--- src/rtl/pep9_ctrl_pkg.sv ---
// Shared types and constants for the Pep9 control sequencer: FSM states, ALU codes,
// opcode bounds and the decode-entry record. The TRAP state exists only with PEP9_TRAP_EN.
package pep9_ctrl_pkg;

  typedef enum logic [3:0] {
    IDLE,
    FETCH_IS,
    DECODE,
    FETCH_OP_HI,
    FETCH_OP_LO,
    EXEC,
    WB,
`ifdef PEP9_TRAP_EN
    HALT,
    TRAP
`else
    HALT
`endif
  } state_t;

  localparam logic [3:0] ALU_A    = 4'd0;
  localparam logic [3:0] ALU_ADD  = 4'd1;
  localparam logic [3:0] ALU_SUB  = 4'd3;
  localparam logic [3:0] ALU_NOT  = 4'd10;
  localparam logic [3:0] ALU_ASL  = 4'd11;
  localparam logic [3:0] ALU_ASR  = 4'd13;
  localparam logic [3:0] ALU_NZVC = 4'd15;

  localparam logic [7:0] OP_STOP       = 8'h00;
  localparam logic [7:0] UNARY_LIMIT   = 8'h12;
  localparam logic [7:0] TRAP_LO       = 8'h26;
  localparam logic [7:0] TRAP_UNARY_HI = 8'h27;
  localparam logic [7:0] TRAP_HI       = 8'h3F;

  typedef struct packed {
    logic [3:0] alu_fn;
    logic       reg_we;
    logic       nzvc_we;
  } dec_entry_t;

  // The two unary trap opcodes carry no operand specifier, like the opcodes below 0x12.
  function automatic logic is_unary_op(input logic [7:0] op);
    return (op < UNARY_LIMIT) || ((op >= TRAP_LO) && (op <= TRAP_UNARY_HI));
  endfunction

  function automatic logic is_trap_op(input logic [7:0] op);
    return (op >= TRAP_LO) && (op <= TRAP_HI);
  endfunction

endpackage

--- src/rtl/pep9_control_sequencer_if.sv ---
// Byte-read memory handshake between the sequencer (master) and memory (slave).
interface pep9_control_sequencer_if;
  logic       mem_req;
  logic       mem_ack;
  logic [7:0] mem_rdata;

  modport master (output mem_req, input mem_ack, input mem_rdata);
  modport slave  (input mem_req, output mem_ack, output mem_rdata);
endinterface

--- src/rtl/pep9_is_decode.sv ---
// Combinational instruction-specifier decode: ALU function and write-enable flags.
// The trap-opcode flag port exists only with PEP9_TRAP_EN.
module pep9_is_decode
  import pep9_ctrl_pkg::*;
(
  input  logic [7:0] i_is,
  output dec_entry_t o_entry,
  output logic       o_unary
`ifdef PEP9_TRAP_EN
  ,
  output logic       o_trap
`endif
);

  always_comb begin
    // NOTE: default assignment first so an unlisted opcode can never infer a latch.
    o_entry = '{alu_fn: ALU_A, reg_we: 1'b0, nzvc_we: 1'b0};
    casez (i_is)
      8'h04:       o_entry = '{alu_fn: ALU_NZVC, reg_we: 1'b1, nzvc_we: 1'b0};  // MOVFLGA
      8'b0000_011?: o_entry = '{alu_fn: ALU_NOT, reg_we: 1'b1, nzvc_we: 1'b1};
      8'b0000_100?: o_entry = '{alu_fn: ALU_SUB, reg_we: 1'b1, nzvc_we: 1'b1};  // NEGr = 0 + ~r + 1
      8'b0000_101?: o_entry = '{alu_fn: ALU_ASL, reg_we: 1'b1, nzvc_we: 1'b1};
      8'b0000_110?: o_entry = '{alu_fn: ALU_ASR, reg_we: 1'b1, nzvc_we: 1'b1};
      8'b0110_????: o_entry = '{alu_fn: ALU_ADD, reg_we: 1'b1, nzvc_we: 1'b1};
      8'b0111_????: o_entry = '{alu_fn: ALU_SUB, reg_we: 1'b1, nzvc_we: 1'b1};
      8'b1010_????: o_entry = '{alu_fn: ALU_SUB, reg_we: 1'b0, nzvc_we: 1'b1};  // CPWr: flags only
      8'b1100_????: o_entry = '{alu_fn: ALU_A,   reg_we: 1'b1, nzvc_we: 1'b1};
      default:      o_entry = '{alu_fn: ALU_A,   reg_we: 1'b0, nzvc_we: 1'b0};
    endcase
  end

  assign o_unary = is_unary_op(i_is);
`ifdef PEP9_TRAP_EN
  assign o_trap  = is_trap_op(i_is);
`endif

endmodule

--- src/rtl/pep9_control_sequencer.sv ---
// Pep9 fetch/decode/execute control sequencer with registered outputs.
// Optional trap handling for opcodes 0x26-0x3F is enabled by defining PEP9_TRAP_EN.
module pep9_control_sequencer
  import pep9_ctrl_pkg::*;
(
  input  logic                            Sysclk,
  input  logic                            resetbar,
  input  logic                            run,
  pep9_control_sequencer_if.master        mem,
  output logic [7:0]                      InstructionSpecifier,
  output logic [15:0]                     opspec,
  output logic [3:0]                      alu_fn,
  output logic                            pc_inc,
  output logic                            reg_we,
  output logic                            nzvc_we,
  output logic                            halted,
  output logic                            trap
);

  state_t     r_state;
  logic [7:0] r_is;
  logic [15:0] r_opspec;
  logic [3:0] r_alu_fn;
  logic       r_mem_req, r_pc_inc, r_reg_we, r_nzvc_we, r_halted;
  dec_entry_t w_entry;
  logic       w_unary;
`ifdef PEP9_TRAP_EN
  logic       r_trap;
  logic       w_trap_op;
`endif

  pep9_is_decode u_decode (
    .i_is    (r_is),
    .o_entry (w_entry),
`ifdef PEP9_TRAP_EN
    .o_unary (w_unary),
    .o_trap  (w_trap_op)
`else
    .o_unary (w_unary)
`endif
  );

  always_ff @(posedge Sysclk or negedge resetbar) begin
    if (!resetbar) begin
      r_state   <= IDLE;
      r_is      <= 8'h00;
      r_opspec  <= 16'h0000;
      r_alu_fn  <= ALU_A;
      r_mem_req <= 1'b0;
      r_pc_inc  <= 1'b0;
      r_reg_we  <= 1'b0;
      r_nzvc_we <= 1'b0;
      r_halted  <= 1'b0;
`ifdef PEP9_TRAP_EN
      r_trap    <= 1'b0;
`endif
    end else begin
      // NOTE: non-blocking defaults here make every pulse output exactly one cycle wide.
      r_pc_inc  <= 1'b0;
      r_reg_we  <= 1'b0;
      r_nzvc_we <= 1'b0;
      r_alu_fn  <= ALU_A;
`ifdef PEP9_TRAP_EN
      r_trap    <= 1'b0;
`endif
      case (r_state)
        IDLE: if (run) begin
          r_state   <= FETCH_IS;
          r_mem_req <= 1'b1;
        end
        FETCH_IS: if (mem.mem_ack) begin
          r_is      <= mem.mem_rdata;
          r_pc_inc  <= 1'b1;
          r_mem_req <= 1'b0;
          r_state   <= DECODE;
        end
        DECODE: begin
          if (r_is == OP_STOP) begin
            r_state  <= HALT;
            r_halted <= 1'b1;
          end
`ifdef PEP9_TRAP_EN
          else if (w_trap_op && w_unary) begin
            r_state <= TRAP;
            r_trap  <= 1'b1;
          end
`endif
          else if (w_unary) begin
            r_state  <= EXEC;
            r_alu_fn <= w_entry.alu_fn;
          end else begin
            r_state   <= FETCH_OP_HI;
            r_mem_req <= 1'b1;
          end
        end
        // The request stays high from the high-byte into the low-byte fetch.
        FETCH_OP_HI: if (mem.mem_ack) begin
          r_opspec[15:8] <= mem.mem_rdata;
          r_pc_inc       <= 1'b1;
          r_state        <= FETCH_OP_LO;
        end
        FETCH_OP_LO: if (mem.mem_ack) begin
          r_opspec[7:0] <= mem.mem_rdata;
          r_pc_inc      <= 1'b1;
          r_mem_req     <= 1'b0;
`ifdef PEP9_TRAP_EN
          if (w_trap_op) begin
            r_state <= TRAP;
            r_trap  <= 1'b1;
          end else
`endif
          begin
            r_state  <= EXEC;
            r_alu_fn <= w_entry.alu_fn;
          end
        end
        EXEC: begin
          r_state   <= WB;
          r_reg_we  <= w_entry.reg_we;
          r_nzvc_we <= w_entry.nzvc_we;
        end
        WB: begin
          r_state   <= run ? FETCH_IS : IDLE;
          r_mem_req <= run;
        end
`ifdef PEP9_TRAP_EN
        TRAP: begin
          r_state   <= FETCH_IS;
          r_mem_req <= 1'b1;
        end
`endif
        HALT:    r_state <= HALT;
        default: r_state <= IDLE;
      endcase
    end
  end

  assign mem.mem_req          = r_mem_req;
  assign InstructionSpecifier = r_is;
  assign opspec               = r_opspec;
  assign alu_fn               = r_alu_fn;
  assign pc_inc               = r_pc_inc;
  assign reg_we               = r_reg_we;
  assign nzvc_we              = r_nzvc_we;
  assign halted               = r_halted;
`ifdef PEP9_TRAP_EN
  assign trap                 = r_trap;
`else
  assign trap                 = 1'b0;
`endif

endmodule

--- src/flat_wrapper.sv ---
// flat-port wrapper written by rule: the top's interface ports become plain ports
module pep9_control_sequencer_flat import pep9_ctrl_pkg::*;
  (Sysclk, resetbar, run, InstructionSpecifier, opspec, alu_fn, pc_inc, reg_we, nzvc_we, halted, trap, mem_mem_req, mem_mem_ack, mem_mem_rdata);
  pep9_control_sequencer_if mem_i ();
  input  logic Sysclk;
  input  logic resetbar;
  input  logic run;
  output logic [7:0] InstructionSpecifier;
  output logic [15:0] opspec;
  output logic [3:0] alu_fn;
  output logic pc_inc;
  output logic reg_we;
  output logic nzvc_we;
  output logic halted;
  output logic trap;
  output wire logic [$bits(mem_i.mem_req)-1:0] mem_mem_req;
  input wire logic [$bits(mem_i.mem_ack)-1:0] mem_mem_ack;
  input wire logic [$bits(mem_i.mem_rdata)-1:0] mem_mem_rdata;
  assign mem_mem_req = mem_i.mem_req;
  assign mem_i.mem_ack = mem_mem_ack;
  assign mem_i.mem_rdata = mem_mem_rdata;
  pep9_control_sequencer u_core (.Sysclk(Sysclk), .resetbar(resetbar), .run(run), .mem(mem_i), .InstructionSpecifier(InstructionSpecifier), .opspec(opspec), .alu_fn(alu_fn), .pc_inc(pc_inc), .reg_we(reg_we), .nzvc_we(nzvc_we), .halted(halted), .trap(trap));
endmodule
--- config.mk ---
export PLATFORM = ihp-sg13g2
export DESIGN_NAME = pep9_control_sequencer_flat
export DESIGN_NICKNAME = d
export VERILOG_FILES = /design/src/rtl/pep9_ctrl_pkg.sv /design/src/rtl/pep9_control_sequencer_if.sv /design/src/rtl/pep9_is_decode.sv /design/src/rtl/pep9_control_sequencer.sv /design/src/flat_wrapper.sv
export SDC_FILE = /design/constraint.sdc
export NUM_CORES = 1
export LEC_CHECK = 0
export BUFFER_PORTS_ARGS = -buffer_cell sg13g2_buf_4
export CORE_MARGIN = 20
export CORE_UTILIZATION = 27
export CTS_CLUSTER_SIZE = 5
export DETAILED_ROUTE_END_ITERATION = 12
export GPL_ROUTABILITY_DRIVEN = 0
export GPL_TIMING_DRIVEN = 0
export SETUP_SLACK_MARGIN = 0.05
export SLEW_MARGIN = 20
export SYNTH_ARGS = -nofsm -noshare
export SYNTH_HDL_FRONTEND = slang
export SYNTH_SLANG_ARGS = --single-unit
--- constraint.sdc ---
create_clock -name Sysclk -period 1.42 [get_ports Sysclk]
set_input_delay 0.142 -clock Sysclk [delete_from_list [all_inputs] [get_ports Sysclk]]
set_output_delay 0.142 -clock Sysclk [all_outputs]
set_load 0.05 [all_outputs]
Yosys cells after proc, flatten, opt, wreduce, memory -nomap -nowiden
Cells that the tools add are included.
{"block": "word_totals", "inputBits": 12, "reg_bits": 37, "wordCells": 72}
{"block": "op_classes", "n_eq_ne": 23, "reduce_logical": 14, "magnitude_cmp": 3, "mux": 22}
{"cell": "6-bit one-hot mux with 8 select lines", "n": 1}
{"cell": "4-bit 2-to-1 mux", "n": 8}
{"cell": "4-bit one-hot mux with 8 select lines", "n": 1}
{"cell": "4-bit by 3-bit == test with 1-bit output (second input constant)", "n": 6}
{"cell": "7-bit by 3-bit == test with 1-bit output (second input constant)", "n": 3}
{"cell": "2-bit != test (second input constant)", "n": 6}
{"cell": "1-bit 2-to-1 mux", "n": 9}
{"cell": "4-bit by 2-bit == test with 1-bit output (second input constant)", "n": 2}
{"cell": "4-bit == test (second input constant)", "n": 2}
{"cell": "8-bit by 3-bit == test with 1-bit output (second input constant)", "n": 1}
{"cell": "8-bit by 6-bit >= comparator with 1-bit output (second input constant)", "n": 1}
{"cell": "8-bit by 6-bit <= comparator with 1-bit output (second input constant)", "n": 1}
{"cell": "8-bit logical NOT", "n": 1}
{"cell": "8-bit by 5-bit less-than comparator with 1-bit output (second input constant)", "n": 1}
{"cell": "4-bit one-hot mux with 2 select lines", "n": 1}
{"cell": "2-bit AND reduction", "n": 4}
{"cell": "7-bit by 2-bit == test with 1-bit output (second input constant)", "n": 1}
{"cell": "5-bit AND reduction", "n": 1}
{"cell": "4-bit by 1-bit == test with 1-bit output (second input constant)", "n": 1}
{"cell": "4-bit logical NOT", "n": 1}
{"cell": "1-bit one-hot mux with 4 select lines", "n": 1}
{"cell": "4-bit AND reduction", "n": 1}
{"cell": "4-bit nonzero test", "n": 1}
{"cell": "2-bit OR reduction", "n": 2}
{"cell": "other kinds (5)", "n": 5}

Logic depth before layout (Yosys ltp)
Gate-level depths: netlist of run 1.
{"block": "logic_depth", "ltp_word": 6, "mapped_depth": 5, "depth_no_buf": 4}

By module
From an unflattened synthesis of run 1, not the netlist that was laid out.
{"block": "hier_totals", "hier_cells": 146, "area_unflattened_um2": 3095.3}
{"mod": "pep9_control_sequencer", "area_per_inst_um2": 2734.3, "cells_per_inst": 111, "instances": 1, "seq_area_each_um2": 1763.6}
{"mod": "pep9_is_decode", "area_per_inst_um2": 361.0, "cells_per_inst": 35, "instances": 1, "seq_area_each_um2": 0.0}

Least setup slack after synthesis of run 1
Ideal clock, no wire load.
{"block": "synth_timing", "path_type": "flip-flop to flip-flop", "start": "register u_core.r_is[6] (netlist: u_core.InstructionSpecifier[6])", "end": "register u_core.r_alu_fn[0] (netlist: u_core.alu_fn[0])", "path_slack_ps": 293, "arrival_time_ps": 1000, "setup_time_ps": 127, "required_time_ps": 1293, "path_stages_with_launch": 6, "period_less_slack_ps": 1127, "path_cell_list": "dfrbpq_1 -> buf_16 -> nor4_2 -> nand4_1 -> and2_1 -> a22oi_1"}
{"block": "synth_via", "elab_chain_cells": 6, "elab_cells_between_ends": 21}
{"element": "from (decl)", "line": "pep9_control_sequencer.sv:21", "rtl": "logic [7:0] r_is;"}
{"element": "from (signal assigned)", "line": "pep9_control_sequencer.sv:72", "rtl": "r_is <= mem.mem_rdata;"}
{"element": "8-bit by 6-bit >= comparator with 1-bit output (tied with other cells)", "line": "pep9_ctrl_pkg.sv:43", "rtl": "return (op < UNARY_LIMIT) || ((op >= TRAP_LO) && (op <= TRAP_UNARY_HI));"}
{"element": "1-bit logical AND or 2-bit OR reduction (tied branches)"}
{"element": "1-bit logical OR or 6-bit one-hot mux with 8 select lines (tied branches)", "line": "pep9_ctrl_pkg.sv:43, pep9_is_decode.sv:18"}
{"element": "4-bit 2-to-1 mux", "line": "pep9_control_sequencer.sv:88", "rtl": "else if (w_unary) begin"}
{"element": "4-bit 2-to-1 mux", "line": "pep9_control_sequencer.sv:78", "rtl": "if (r_is == OP_STOP) begin"}
{"element": "4-bit one-hot mux with 2 select lines *", "line": "pep9_control_sequencer.sv:66", "rtl": "case (r_state)"}
{"element": "to (signal assigned)", "line": "pep9_control_sequencer.sv:90", "rtl": "r_alu_fn <= w_entry.alu_fn;"}
{"element": "to (signal assigned)", "line": "pep9_control_sequencer.sv:114", "rtl": "r_alu_fn <= w_entry.alu_fn;"}
{"element": "to (decl)", "line": "pep9_control_sequencer.sv:23", "rtl": "logic [3:0] r_alu_fn;"}
Mark *: on every way between the ends. The rest lies on a longest branch, timed or not.
A chain may end at the register's enable or synchronous reset.

Worst setup path after layout of run 1
{"block": "layout_timing", "start": "register u_core.r_state[1]", "end": "register u_core.r_opspec[7] (netlist: u_core.opspec[7])"}
{"block": "layout_via", "elab_chain_cells": 2}
{"element": "from (decl)", "line": "pep9_control_sequencer.sv:20", "rtl": "state_t r_state;"}
{"element": "from (signal assigned)", "line": "pep9_control_sequencer.sv:123", "rtl": "r_state <= run ? FETCH_IS : IDLE;"}
{"element": "4-bit by 3-bit == test with 1-bit output", "line": "pep9_control_sequencer.sv:66"}
{"element": "2-bit AND reduction (no source line)"}
{"element": "to (signal assigned)", "line": "pep9_control_sequencer.sv:103", "rtl": "r_opspec[7:0] <= mem.mem_rdata;"}
{"element": "to (decl)", "line": "pep9_control_sequencer.sv:22", "rtl": "logic [15:0] r_opspec;"}
Every way passes these cells.

==> metrics.csv, run 1 <==
metric,value,unit
Netlist Area Pre-Place,3200,um2
run status,"finished, final reports clean",
Metal3 wire length,2.86,mm
total grt overflow,0,
total die area,22200,um2
first-pass GRT wire length,9.42,mm
vias in the first global route,1353,
chip width,149,um
drt total wl,6.33,mm
max_slew headroom,0.879,
Skew-Pair Late Insertion Delay,0.23,ns
Layout area overhead,28.1,%
CP arrival,1.41,ns
crit-path leading delay family,buffers and inverters,
synth cell count leaders,"dfrbpq_1, mux2_1, a21oi_1, nand2b_1, nand3_1",
CP Cell Sequence,buf_2 > buf_1 > nor2_1 > nand2_1 > buf_4 > buf_1 > mux2_1,
DRT iter0 DRCs,65,
Starting Density,0.279,
Final Setup Violations,0,
gr usage total,0.0412,
I/O pin count,46,
initial antenna violation count,0,
Metal4 WL,165,um
Yosys warning count,1,
DP HPWL,4.98,mm
share of layout cells above drive strength 1,0.271,
Max IR drop VDD,4550,uV
CP Class,reg2reg,
max_cap viols,0,
post-cts gate resize count,0,
CP Buf/Inv Count,4,
Metal2 WL,3.30,mm
largest net degree at the start of global routing,9,
CP required,1.53,ns
RSZ-0062 raised after global routing,no,
syn avg cell area,20.4,um2
dpl cells,215,
Lkg Pwr,490,nW
H-tree lvl count,3,
"Min Clock Period, post-route",1.30,ns
Max stage delay on crit path,0.19,ns
HP Class,in2reg,
Final Hold Viols,0,
Register Area,1760,um2
max-fanout violation count,0,
Finished Core Util,0.357,
Synth area leaders,"dfrbpq_1, mux2_1, buf_16, a21oi_1, nand2b_1",
crit start category,flip-flop,
Final Cycle Share,0.913,
sequential-to-total area share from yosys stat,0.551,
height of the die,149,um
Worst path most repeated cell,buf_1,
top-count cell post-synth,dfrbpq_1,
DRC errors left,0,
hold_ws,0.0820,ns
DR vias/cell,6.00,
Port-buffer cells,44,
Final Max Tran Viols,0,
root buffer cell,buf_4,
tap cells,0,
CP max FO,8,
CTS tree,done,
fmax,771,MHz
final-layout fill cell count,731,
antenna-violating nets left,0,
clk slew on worst S/H paths,0.04,ns
Pwr Density,1190,nW/um2
#FFs+latches synth,36,
flop2flop setup slack,0.12,ns
fin cells,229,
number of distinct library cells after synthesis,32,
post-synthesis cell count,157,
via count,1375,
clock sinks,36,
Pre-Repair DR Iteration Count,4,
Antenna Cells,0,
Critical-path top delay cell,buf_1,
area of the multi-input gates,1240,um2
dominant cell type by area after synthesis,dfrbpq_1,
setup_tns,0,ns
Worst-Margin Slew,0.304,ns
Num CTS Buffers,9,
FP Rows,28,
CP endpoint kind,flip-flop,
Core ar.,11500,um2
Synthesized Nets,169,
Final nets,239,
wire per inst,27.6,um
dominant synthesized flop cell,dfrbpq_1,
clk_skew,0.00505,ns
top-area cell type share of the netlist area,0.551,
Max clock buf depth,2,
-- metal layers --
layer   vias to the layer above  track usage  share of wire
Metal5                        -            0        0.00032
Metal4                        2            0          0.026
Metal1                      723            -              -
Metal2                      618        0.105           0.52
Metal3                       32       0.0644           0.45
-- report_power, final --
group          internal (mW)  switching [mW]
registers               1.97           0.196
clock network          0.240           0.239
logic                   1.00            1.24
total                   3.21            1.68
-- state kept, by name (all words and copies together) (netlist names) --
register / flops
u_core.mem.mem_req: 1
u_core.nzvc_we: 1
u_core.halted: 1
u_core.pc_inc: 1
u_core.alu_fn: 4
u_core.opspec: 16
u_core.reg_we: 1
u_core.r_state: 3
u_core.InstructionSpecifier: 8
-- layout by cell type, fill, tap and decap left out, drive strengths merged, types with 5 or more instances in the layout --
master | netlist | final
mux2 | 25 | 25
or2 | 5 | 5
and2 | 5 | 5
dfrbpq | 36 | 36
a21oi | 9 | 9
nand2 | 7 | 7
buf | 8 | 76
nor4 | 5 | 5
inv | 7 | 11
nand2b | 8 | 8
nor2 | 6 | 6
nor2b | 6 | 6
nand3 | 8 | 8
a22oi | 5 | 5
-- cell families (layout without fill, tap and decap cells) --
kind of cell / Yosys count / count (layout) / share of synthesized area
AND/OR/NAND/NOR: 57 / 57 / 0.168
flip-flops: 36 / 36 / 0.551
multiplexers: 25 / 25 / 0.142
AO/OA/AOI/OAI: 21 / 21 / 0.0680
buffers and inverters: 15 / 87 / 0.0590
XOR/XNOR: 2 / 2 / 0.00908
other: 1 / 1 / 0.00227
-- repair_timing --
item | in CTS | in global routing
setup buffers | 0 | 1
endpoints found under the setup margin | 0 | 1
hold buffers | 0 | 0
-- path summary, 6_finish.rpt --
path,from,end,cells past startpoint
max in group asynchronous,resetbar,u_core.opspec[0],4
min in group asynchronous,resetbar,u_core.r_state[2],2
max reg2reg,u_core.r_state[1],u_core.opspec[7],7
min reg2reg,u_core.halted,u_core.halted,1
max,u_core.r_state[1],u_core.opspec[7],7
min,mem_mem_ack,u_core.pc_inc,2
-- stage by stage --
step	instance area, um2	setup slack [ns]	total power, mW
3_3_place_gp	3840	0.342	4.37
4_1_cts	4090	0.119	4.93
2_1_floorplan	3200	0.293	3.68
3_5_place_dp	3940	0.137	4.45
5_1_grt	4100	0.0501	5.13
6_report	4100	0.123	4.89
-- area by class of cell --
class	instances	share of cell area
tie	1	0.00177
inverter	7	0.00930
timing repair buffer	59	0.182
clock inverter	4	0.00531
clock buffer	9	0.0319
sequential	36	0.430
buffer	8	0.0367
multi-input combinational	105	0.302
(Power assumes the default switching activity.)
==> run 2, diff against run 1 <==
ABC_AREA = 1   (was default)
==> run 2 against run 1 <==
  * Cell area decreased by 0.27%
  * Register-to-register slack improved by 0.07 ns
  * Synthesized area decreased by 0.28%
  * Critical path depth increased by 3
  * Global-route usage increased by 0.22 points
  * Via count increased by 9.5%
  * Sequential share of layout area increased by 0.11 points
  * Maximum frequency increased by 5.4%
  * Sequential power about the same
  * Routed wire length increased by 3.7%
  * Clock-buffer cell count unchanged
  * Sequential cell count unchanged
==> metrics.csv, run 2 <==
metric,value,unit,change
Final Setup Violations,0,,unchanged
clk slew on worst S/H paths,0.04,ns,about the same
max-fanout violation count,0,,unchanged
main combinational cell family by area after synthesis,simple AND/OR/NAND/NOR gates,,unchanged
vias in the first global route,1636,,was 1353
Max stage delay on crit path,0.19,ns,about the same
Worst path most repeated cell,buf_2,,was buf_1
top-area cell type share of the netlist area,0.553,,was 0.551
CP endpoint kind,flip-flop,,unchanged
CP arrival,1.32,ns,was 1.41 ns
crit-path leading delay family,buffers and inverters,,unchanged
dpl cells,261,,was 215
Final Cycle Share,0.867,,was 0.913
"commonest cells after routing, fill and taps aside","buf_4, nand2_1, dfrbpq_1",,"was buf_4, dfrbpq_1, mux2_1"
Layout area overhead,28.2,%,was 28.1%
Skew-Pair Late Insertion Delay,0.22,ns,was 0.23 ns
Critical-path top delay cell,dfrbpq_1,,was buf_1
Final Max Tran Viols,0,,unchanged
Pre-Repair DR Iteration Count,4,,unchanged
Starting Density,0.278,,was 0.279
CP Buf/Inv Count,7,,was 4
post-synthesis mux area share,0,,was 0.142
RSZ-0062 raised after global routing,no,,unchanged
DRT iter0 DRCs,41,,was 65
setup_tns,0,ns,unchanged
CTS tree,done,,unchanged
top-count cell post-synth,nand2_1,,was dfrbpq_1
dominant synthesized flop cell,dfrbpq_1,,unchanged
Synth area leaders,"dfrbpq_1, nand2_1, o21ai_1, nor2_1, inv_1",,"was dfrbpq_1, mux2_1, buf_16, a21oi_1, nand2b_1"
Metal2 WL,3.50,mm,was 3.30 mm
CTS Hold Buffers Added,0,,unchanged
tap cells,0,,unchanged
via count,1505,,was 1375
fmax,812,MHz,was 771 MHz
sequential-to-total area share from yosys stat,0.553,,was 0.551
Worst-Margin Slew,0.277,ns,was 0.304 ns
clk_skew,0.00565,ns,was 0.00505 ns
"Min Clock Period, post-route",1.23,ns,was 1.30 ns
crit start category,flip-flop,,unchanged
area of the multi-input gates,1180,um2,was 1240 um2
total die area,22100,um2,was 22200 um2
Num CTS Buffers,9,,unchanged
CP max FO,8,,unchanged
fin cells,277,,was 229
dominant cell type by area after synthesis,dfrbpq_1,,unchanged
Antenna Cells,0,,unchanged
chip width,149,um,about the same
Yosys warning count,1,,unchanged
HP Class,in2reg,,unchanged
height of the die,149,um,about the same
max FFs per register,16,,unchanged
initial antenna violation count,0,,unchanged
CP required,1.51,ns,was 1.53 ns
synth cell count leaders,"nand2_1, dfrbpq_1, o21ai_1, inv_1, nor2_1",,"was dfrbpq_1, mux2_1, a21oi_1, nand2b_1, nand3_1"
total grt overflow,0,,unchanged
Final nets,287,,was 239
Synthesized Nets,218,,was 169
DRC errors left,0,,unchanged
largest net degree at the start of global routing,9,,unchanged
gr usage total,0.0433,,was 0.0412
XOR/XNOR Fraction of Synth Area,0,,was 0.00908
Netlist Area Pre-Place,3190,um2,was 3200 um2
I/O pin count,46,,unchanged
post-synthesis cell count,206,,was 157
syn avg cell area,15.5,um2,was 20.4 um2
Simple-Gate Fraction of Synth Area,0.267,,was 0.168
share of layout cells above drive strength 1,0.264,,was 0.271
Compound-Gate Fraction of Synth Area,0.105,,was 0.0680
H-tree lvl count,3,,unchanged
FP Rows,28,,unchanged
DR vias/cell,5.43,,was 6.00
wire per inst,23.7,um,was 27.6 um
Metal4 WL,97,um,was 165 um
clock sinks,36,,unchanged
max_slew headroom,0.890,,was 0.879
Metal3 wire length,2.96,mm,was 2.86 mm
Port-buffer cells,44,,unchanged
Register Area,1760,um2,unchanged
antenna-violating nets left,0,,unchanged
Pwr Density,1110,nW/um2,was 1190 nW/um2
Max clock buf depth,2,,unchanged
Core ar.,11500,um2,unchanged
Lkg Pwr,480,nW,was 490 nW
Tot Pwr,4.53,mW,was 4.89 mW
root buffer cell,buf_4,,unchanged
drt total wl,6.56,mm,was 6.33 mm
first-pass GRT wire length,10.4,mm,was 9.42 mm
Max IR drop VDD,13900,uV,was 4550 uV
DP HPWL,5.26,mm,was 4.98 mm
Final Hold Viols,0,,unchanged
number of distinct library cells after synthesis,24,,was 32
max_cap viols,0,,unchanged
"leading cell type in the layout, fill and taps excluded",buf_4,,unchanged
#FFs+latches synth,36,,unchanged
CP Class,reg2reg,,unchanged
final-layout fill cell count,779,,was 731
run status,"finished, final reports clean",,unchanged
CP Cell Sequence,buf_8 > buf_2 > inv_4 > nand2_2 > inv_4 > nand2_2 > buf_2 > buf_8 > buf_2 > o21ai_1,,was buf_2 > buf_1 > nor2_1 > nand2_1 > buf_4 > buf_1 > mux2_1
run 2: cell count changes after synthesis, moves of 3 or more:
cell      change
o21ai_1      +22
or2_1         -3
mux2_1       -24
inv_1        +13
inv_4         +3
a22oi_1       -3
and2_1        -3
nor2_1       +15
nor2b_1       -4
nand2b_1      -8
nor4_1        -4
nand2_1      +46
nand2_2       +5
run 2: report_power, final:
group | internal [mW] | switching (mW)
combinational | 0.708 | 1.21
sequential | 1.93 | 0.207
clock | 0.240 | 0.232
total | 2.88 | 1.65
run 2: through the flow:
step                area (um2)  worst slack, ns  hold WS, ns   util
floorplan                 3190            0.438        0.239      -
CTS                       4060           0.0655        0.124  0.354
global route              4090           0.0983        0.122  0.356
finish                    4090            0.189        0.138  0.356
global placement          3830            0.386        0.281  0.333
detailed placement        3910          -0.0343        0.283  0.340
run 2: final cells by class:
class,instances,share of cell area
Buffer,6,0.0226
Sequential cell,36,0.431
Inverter,23,0.0346
Tie cell,1,0.00178
Clock inverter,4,0.00533
Clock buffer,9,0.0320
Multi-Input combinational cell,140,0.290
Timing Repair Buffer,58,0.182
run 2: cell families after synthesis:
family,Yosys count
AO/OA/AOI/OAI,36
flip-flops,36
other,1
buffers and inverters,29
AND/OR/NAND/NOR,104
run 2: worst paths after layout:
check,startpoint,end,slack (ns),depth (start not counted)
max,u_core.r_state[0],u_core.opspec[2],0.19,10
min,mem_mem_rdata[5],u_core.InstructionSpecifier[5],0.14,3
max reg2reg,u_core.r_state[0],u_core.opspec[2],0.19,10
min reg2reg,u_core.mem.mem_req,u_core.mem.mem_req,0.29,2
max in group asynchronous,resetbar,u_core.opspec[4],0.89,3
min in group asynchronous,resetbar,u_core.opspec[14],0.24,2
run 2: routing by layer:
metal | part of all wire | track usage
Metal5 | 0 | 0
Metal4 | 0.015 | 0.00148
Metal3 | 0.45 | 0.0741
Metal2 | 0.53 | 0.101
run 2: what timing repair did:
| action | in CTS | in global routing |
|---|---|---|
| setup buffers | 0 | 3 |
| setup endpoints to repair | 8 | 7 |
| cloned | 0 | 0 |
| pin swaps | 0 | 1 |
| hold endpoints to repair | 0 | 0 |
| gates resized for setup | 2 | 1 |
run 2: worst reg2reg max path, delay by kind of cell (launching register included):
family,cells,stage delay [ns]
flops,1,0.19
compound gates,1,0.11
buf+inv,7,0.67
simple gates,2,0.13
==> run 3, diff against run 2 <==
ABC_AREA = default   (was 1)
PLACE_DENSITY = 0.45   (was default)
==> run 3 against run 2 <==
  * Clock power up 1%
  * First-iteration DRC count up 20%
  * Via count down 10%
  * Cell count down 18%
  * Routed wire length about the same
  * Global-route usage up 0.084 points
  * Clock-buffer cell count unchanged
  * Power up 8.1%
  * Register-to-register slack worse by 0.04 ns
  * Die area up 0.21%
  * Combinational power up 17%
  * Largest cell class unchanged
==> metrics.csv, run 3 (synthesis gave the netlist of run 1 again) <==
metric,value,unit,change
Max clock buf depth,2,,unchanged
CP endpoint kind,flip-flop,,unchanged
CP arrival,1.37,ns,was 1.32 ns
switching power,1.69,mW,was 1.65 mW
Cells on Worst Hold Path,2,,was 3
Antenna Cells,0,,unchanged
CTS Hold Buffers Added,0,,unchanged
total die area,22200,um2,was 22100 um2
run status,"finished, final reports clean",,unchanged
Final Cycle Share,0.892,,was 0.867
FF-to-FF path depth,7,,was 10
Logic pwr share,0.459,,was 0.423
tap cells,0,,unchanged
Clock power frac,0.098,,was 0.104
Core ar.,11500,um2,unchanged
Final nets,238,,was 287
wire per inst,28.8,um,was 23.7 um
Starting Density,0.279,,was 0.278
Hold Path Sink,u_core.pc_inc,,was u_core.InstructionSpecifier[5]
Seq pwr share,0.443,,was 0.472
final-layout fill cell count,740,,was 779
FP Rows,28,,unchanged
Num CTS Buffers,9,,unchanged
antenna-violating nets left,0,,unchanged
setup_tns,0,ns,unchanged
via count,1350,,was 1505
clk_skew,0.00399,ns,was 0.00565 ns
max_slew headroom,0.879,,was 0.890
gr usage total,0.0442,,was 0.0433
DP HPWL,5.21,mm,was 5.26 mm
"commonest cells after routing, fill and taps aside","buf_4, dfrbpq_1, mux2_1",,"was buf_4, nand2_1, dfrbpq_1"
H-tree lvl count,3,,unchanged
Layout area overhead,28.0,%,was 28.2%
switch share,0.345,,was 0.364
Max IR drop VDD,13100,uV,was 13900 uV
Port-buffer cells,44,,unchanged
"leading cell type in the layout, fill and taps excluded",buf_4,,unchanged
I/O pin count,46,,unchanged
Lkg Pwr,488,nW,was 480 nW
internal power component,3.21,mW,was 2.88 mW
vias in the first global route,1466,,was 1636
FF-to-FF End,u_core.opspec[4],,was u_core.opspec[2]
clock sinks,36,,unchanged
DRC errors left,0,,unchanged
Final Hold Viols,0,,unchanged
max FFs per register,16,,unchanged
Worst-Margin Slew,0.304,ns,was 0.277 ns
crit start category,flip-flop,,unchanged
Pre-Repair DR Iteration Count,4,,unchanged
dpl cells,215,,was 261
Pwr Density,1200,nW/um2,was 1110 nW/um2
DRT iter0 DRCs,49,,was 41
RSZ-0062 raised after global routing,no,,unchanged
postcts setup bufs,0,,unchanged
initial antenna violation count,0,,unchanged
Final Setup Violations,0,,unchanged
clk slew on worst S/H paths,0.04,ns,about the same
reg2reg start,u_core.r_state[1],,was u_core.r_state[0]
max-fanout violation count,0,,unchanged
total grt overflow,0,,unchanged
height of the die,149,um,about the same
first-pass GRT wire length,10.4,mm,about the same
fmax,790,MHz,was 812 MHz
share of layout cells above drive strength 1,0.276,,was 0.264
max_cap viols,0,,unchanged
HP Class,in2reg,,unchanged
Final Max Tran Viols,0,,unchanged
fin cells,228,,was 277
root buffer cell,buf_4,,unchanged
post-cts gate resize count,0,,was 2
chip width,149,um,about the same
flop2flop setup slack,0.15,ns,was 0.19 ns
drt total wl,6.56,mm,about the same
Skew-Pair Late Insertion Delay,0.22,ns,about the same
CP max FO,8,,unchanged
CP required,1.53,ns,was 1.51 ns
"Min Clock Period, post-route",1.27,ns,was 1.23 ns
DR vias/cell,5.92,,was 5.43
largest net degree at the start of global routing,9,,unchanged
CTS tree,done,,unchanged
HP Start,mem_mem_ack,,was mem_mem_rdata[5]
CP Class,reg2reg,,unchanged
Tot Pwr,4.90,mW,was 4.53 mW
[run 3: metal layers]
| layer | GRT usage | part of all wire | wire length, um | up-vias |
|---|---|---|---|---|
| Metal1 | - | - | - | 727 |
| Metal2 | 0.121 | 0.57 | 3720 | 607 |
| Metal4 | 0 | 0.017 | 110 | 0 |
| Metal5 | 0 | 0 | 0 | - |
| Metal3 | 0.0630 | 0.42 | 2730 | 16 |
[run 3: how the worst max path moves through the flow]
stage / from / endpoint / slack (ns) / cells past startpoint
global route: u_core.InstructionSpecifier[6] / u_core.alu_fn[0] / 0.07 / 6
detailed placement: u_core.r_state[1] / u_core.opspec[2] / 0.09 / 7
CTS: u_core.r_state[1] / u_core.opspec[4] / 0.08 / 7
global placement: u_core.InstructionSpecifier[6] / u_core.alu_fn[0] / 0.31 / 5
floorplan: u_core.InstructionSpecifier[6] / u_core.alu_fn[0] / 0.29 / 5
finish: u_core.r_state[1] / u_core.opspec[4] / 0.15 / 7
[run 3: critical path: stages (launching register included)]
cell	delay, ns
dfrbpq_1	0.17
buf_2	0.08
buf_1	0.14
nor2_1	0.15
nand2_1	0.17
buf_4	0.14
buf_2	0.15
mux2_1	0.16
[run 3: metrics by stage]
step           hold slack, ns   util  cell area, um2  setup slack, ns
5_1_grt                0.0695  0.357            4090           0.0691
2_1_floorplan           0.229      -            3200            0.293
6_report               0.0916  0.357            4090            0.154
3_3_place_gp            0.276  0.334            3840            0.306
4_1_cts                0.0835  0.356            4090           0.0799
3_5_place_dp            0.281  0.343            3940           0.0917
[run 3: cell type report]
type                            count  area [um2]  area share
Multi-Input combinational cell    105        1240       0.303
Clock inverter                      4        21.8     0.00532
Buffer                              8         151      0.0368
Sequential cell                    36        1760       0.431
Tie cell                            1        7.26     0.00177
Inverter                            7        38.1     0.00931
Timing Repair Buffer               58         742       0.181
Clock buffer                        9         131      0.0319
[run 3: power groups by stage]
stage	Combinational (mW)	Clock [mW]	Sequential [mW]
final	2.25	0.479	2.17
after global routing	2.41	0.542	2.21
after CTS	2.28	0.496	2.18
after detailed placement	2.28	0	2.19
after global placement	2.18	0	2.21
after floorplan	0.891	0	2.79
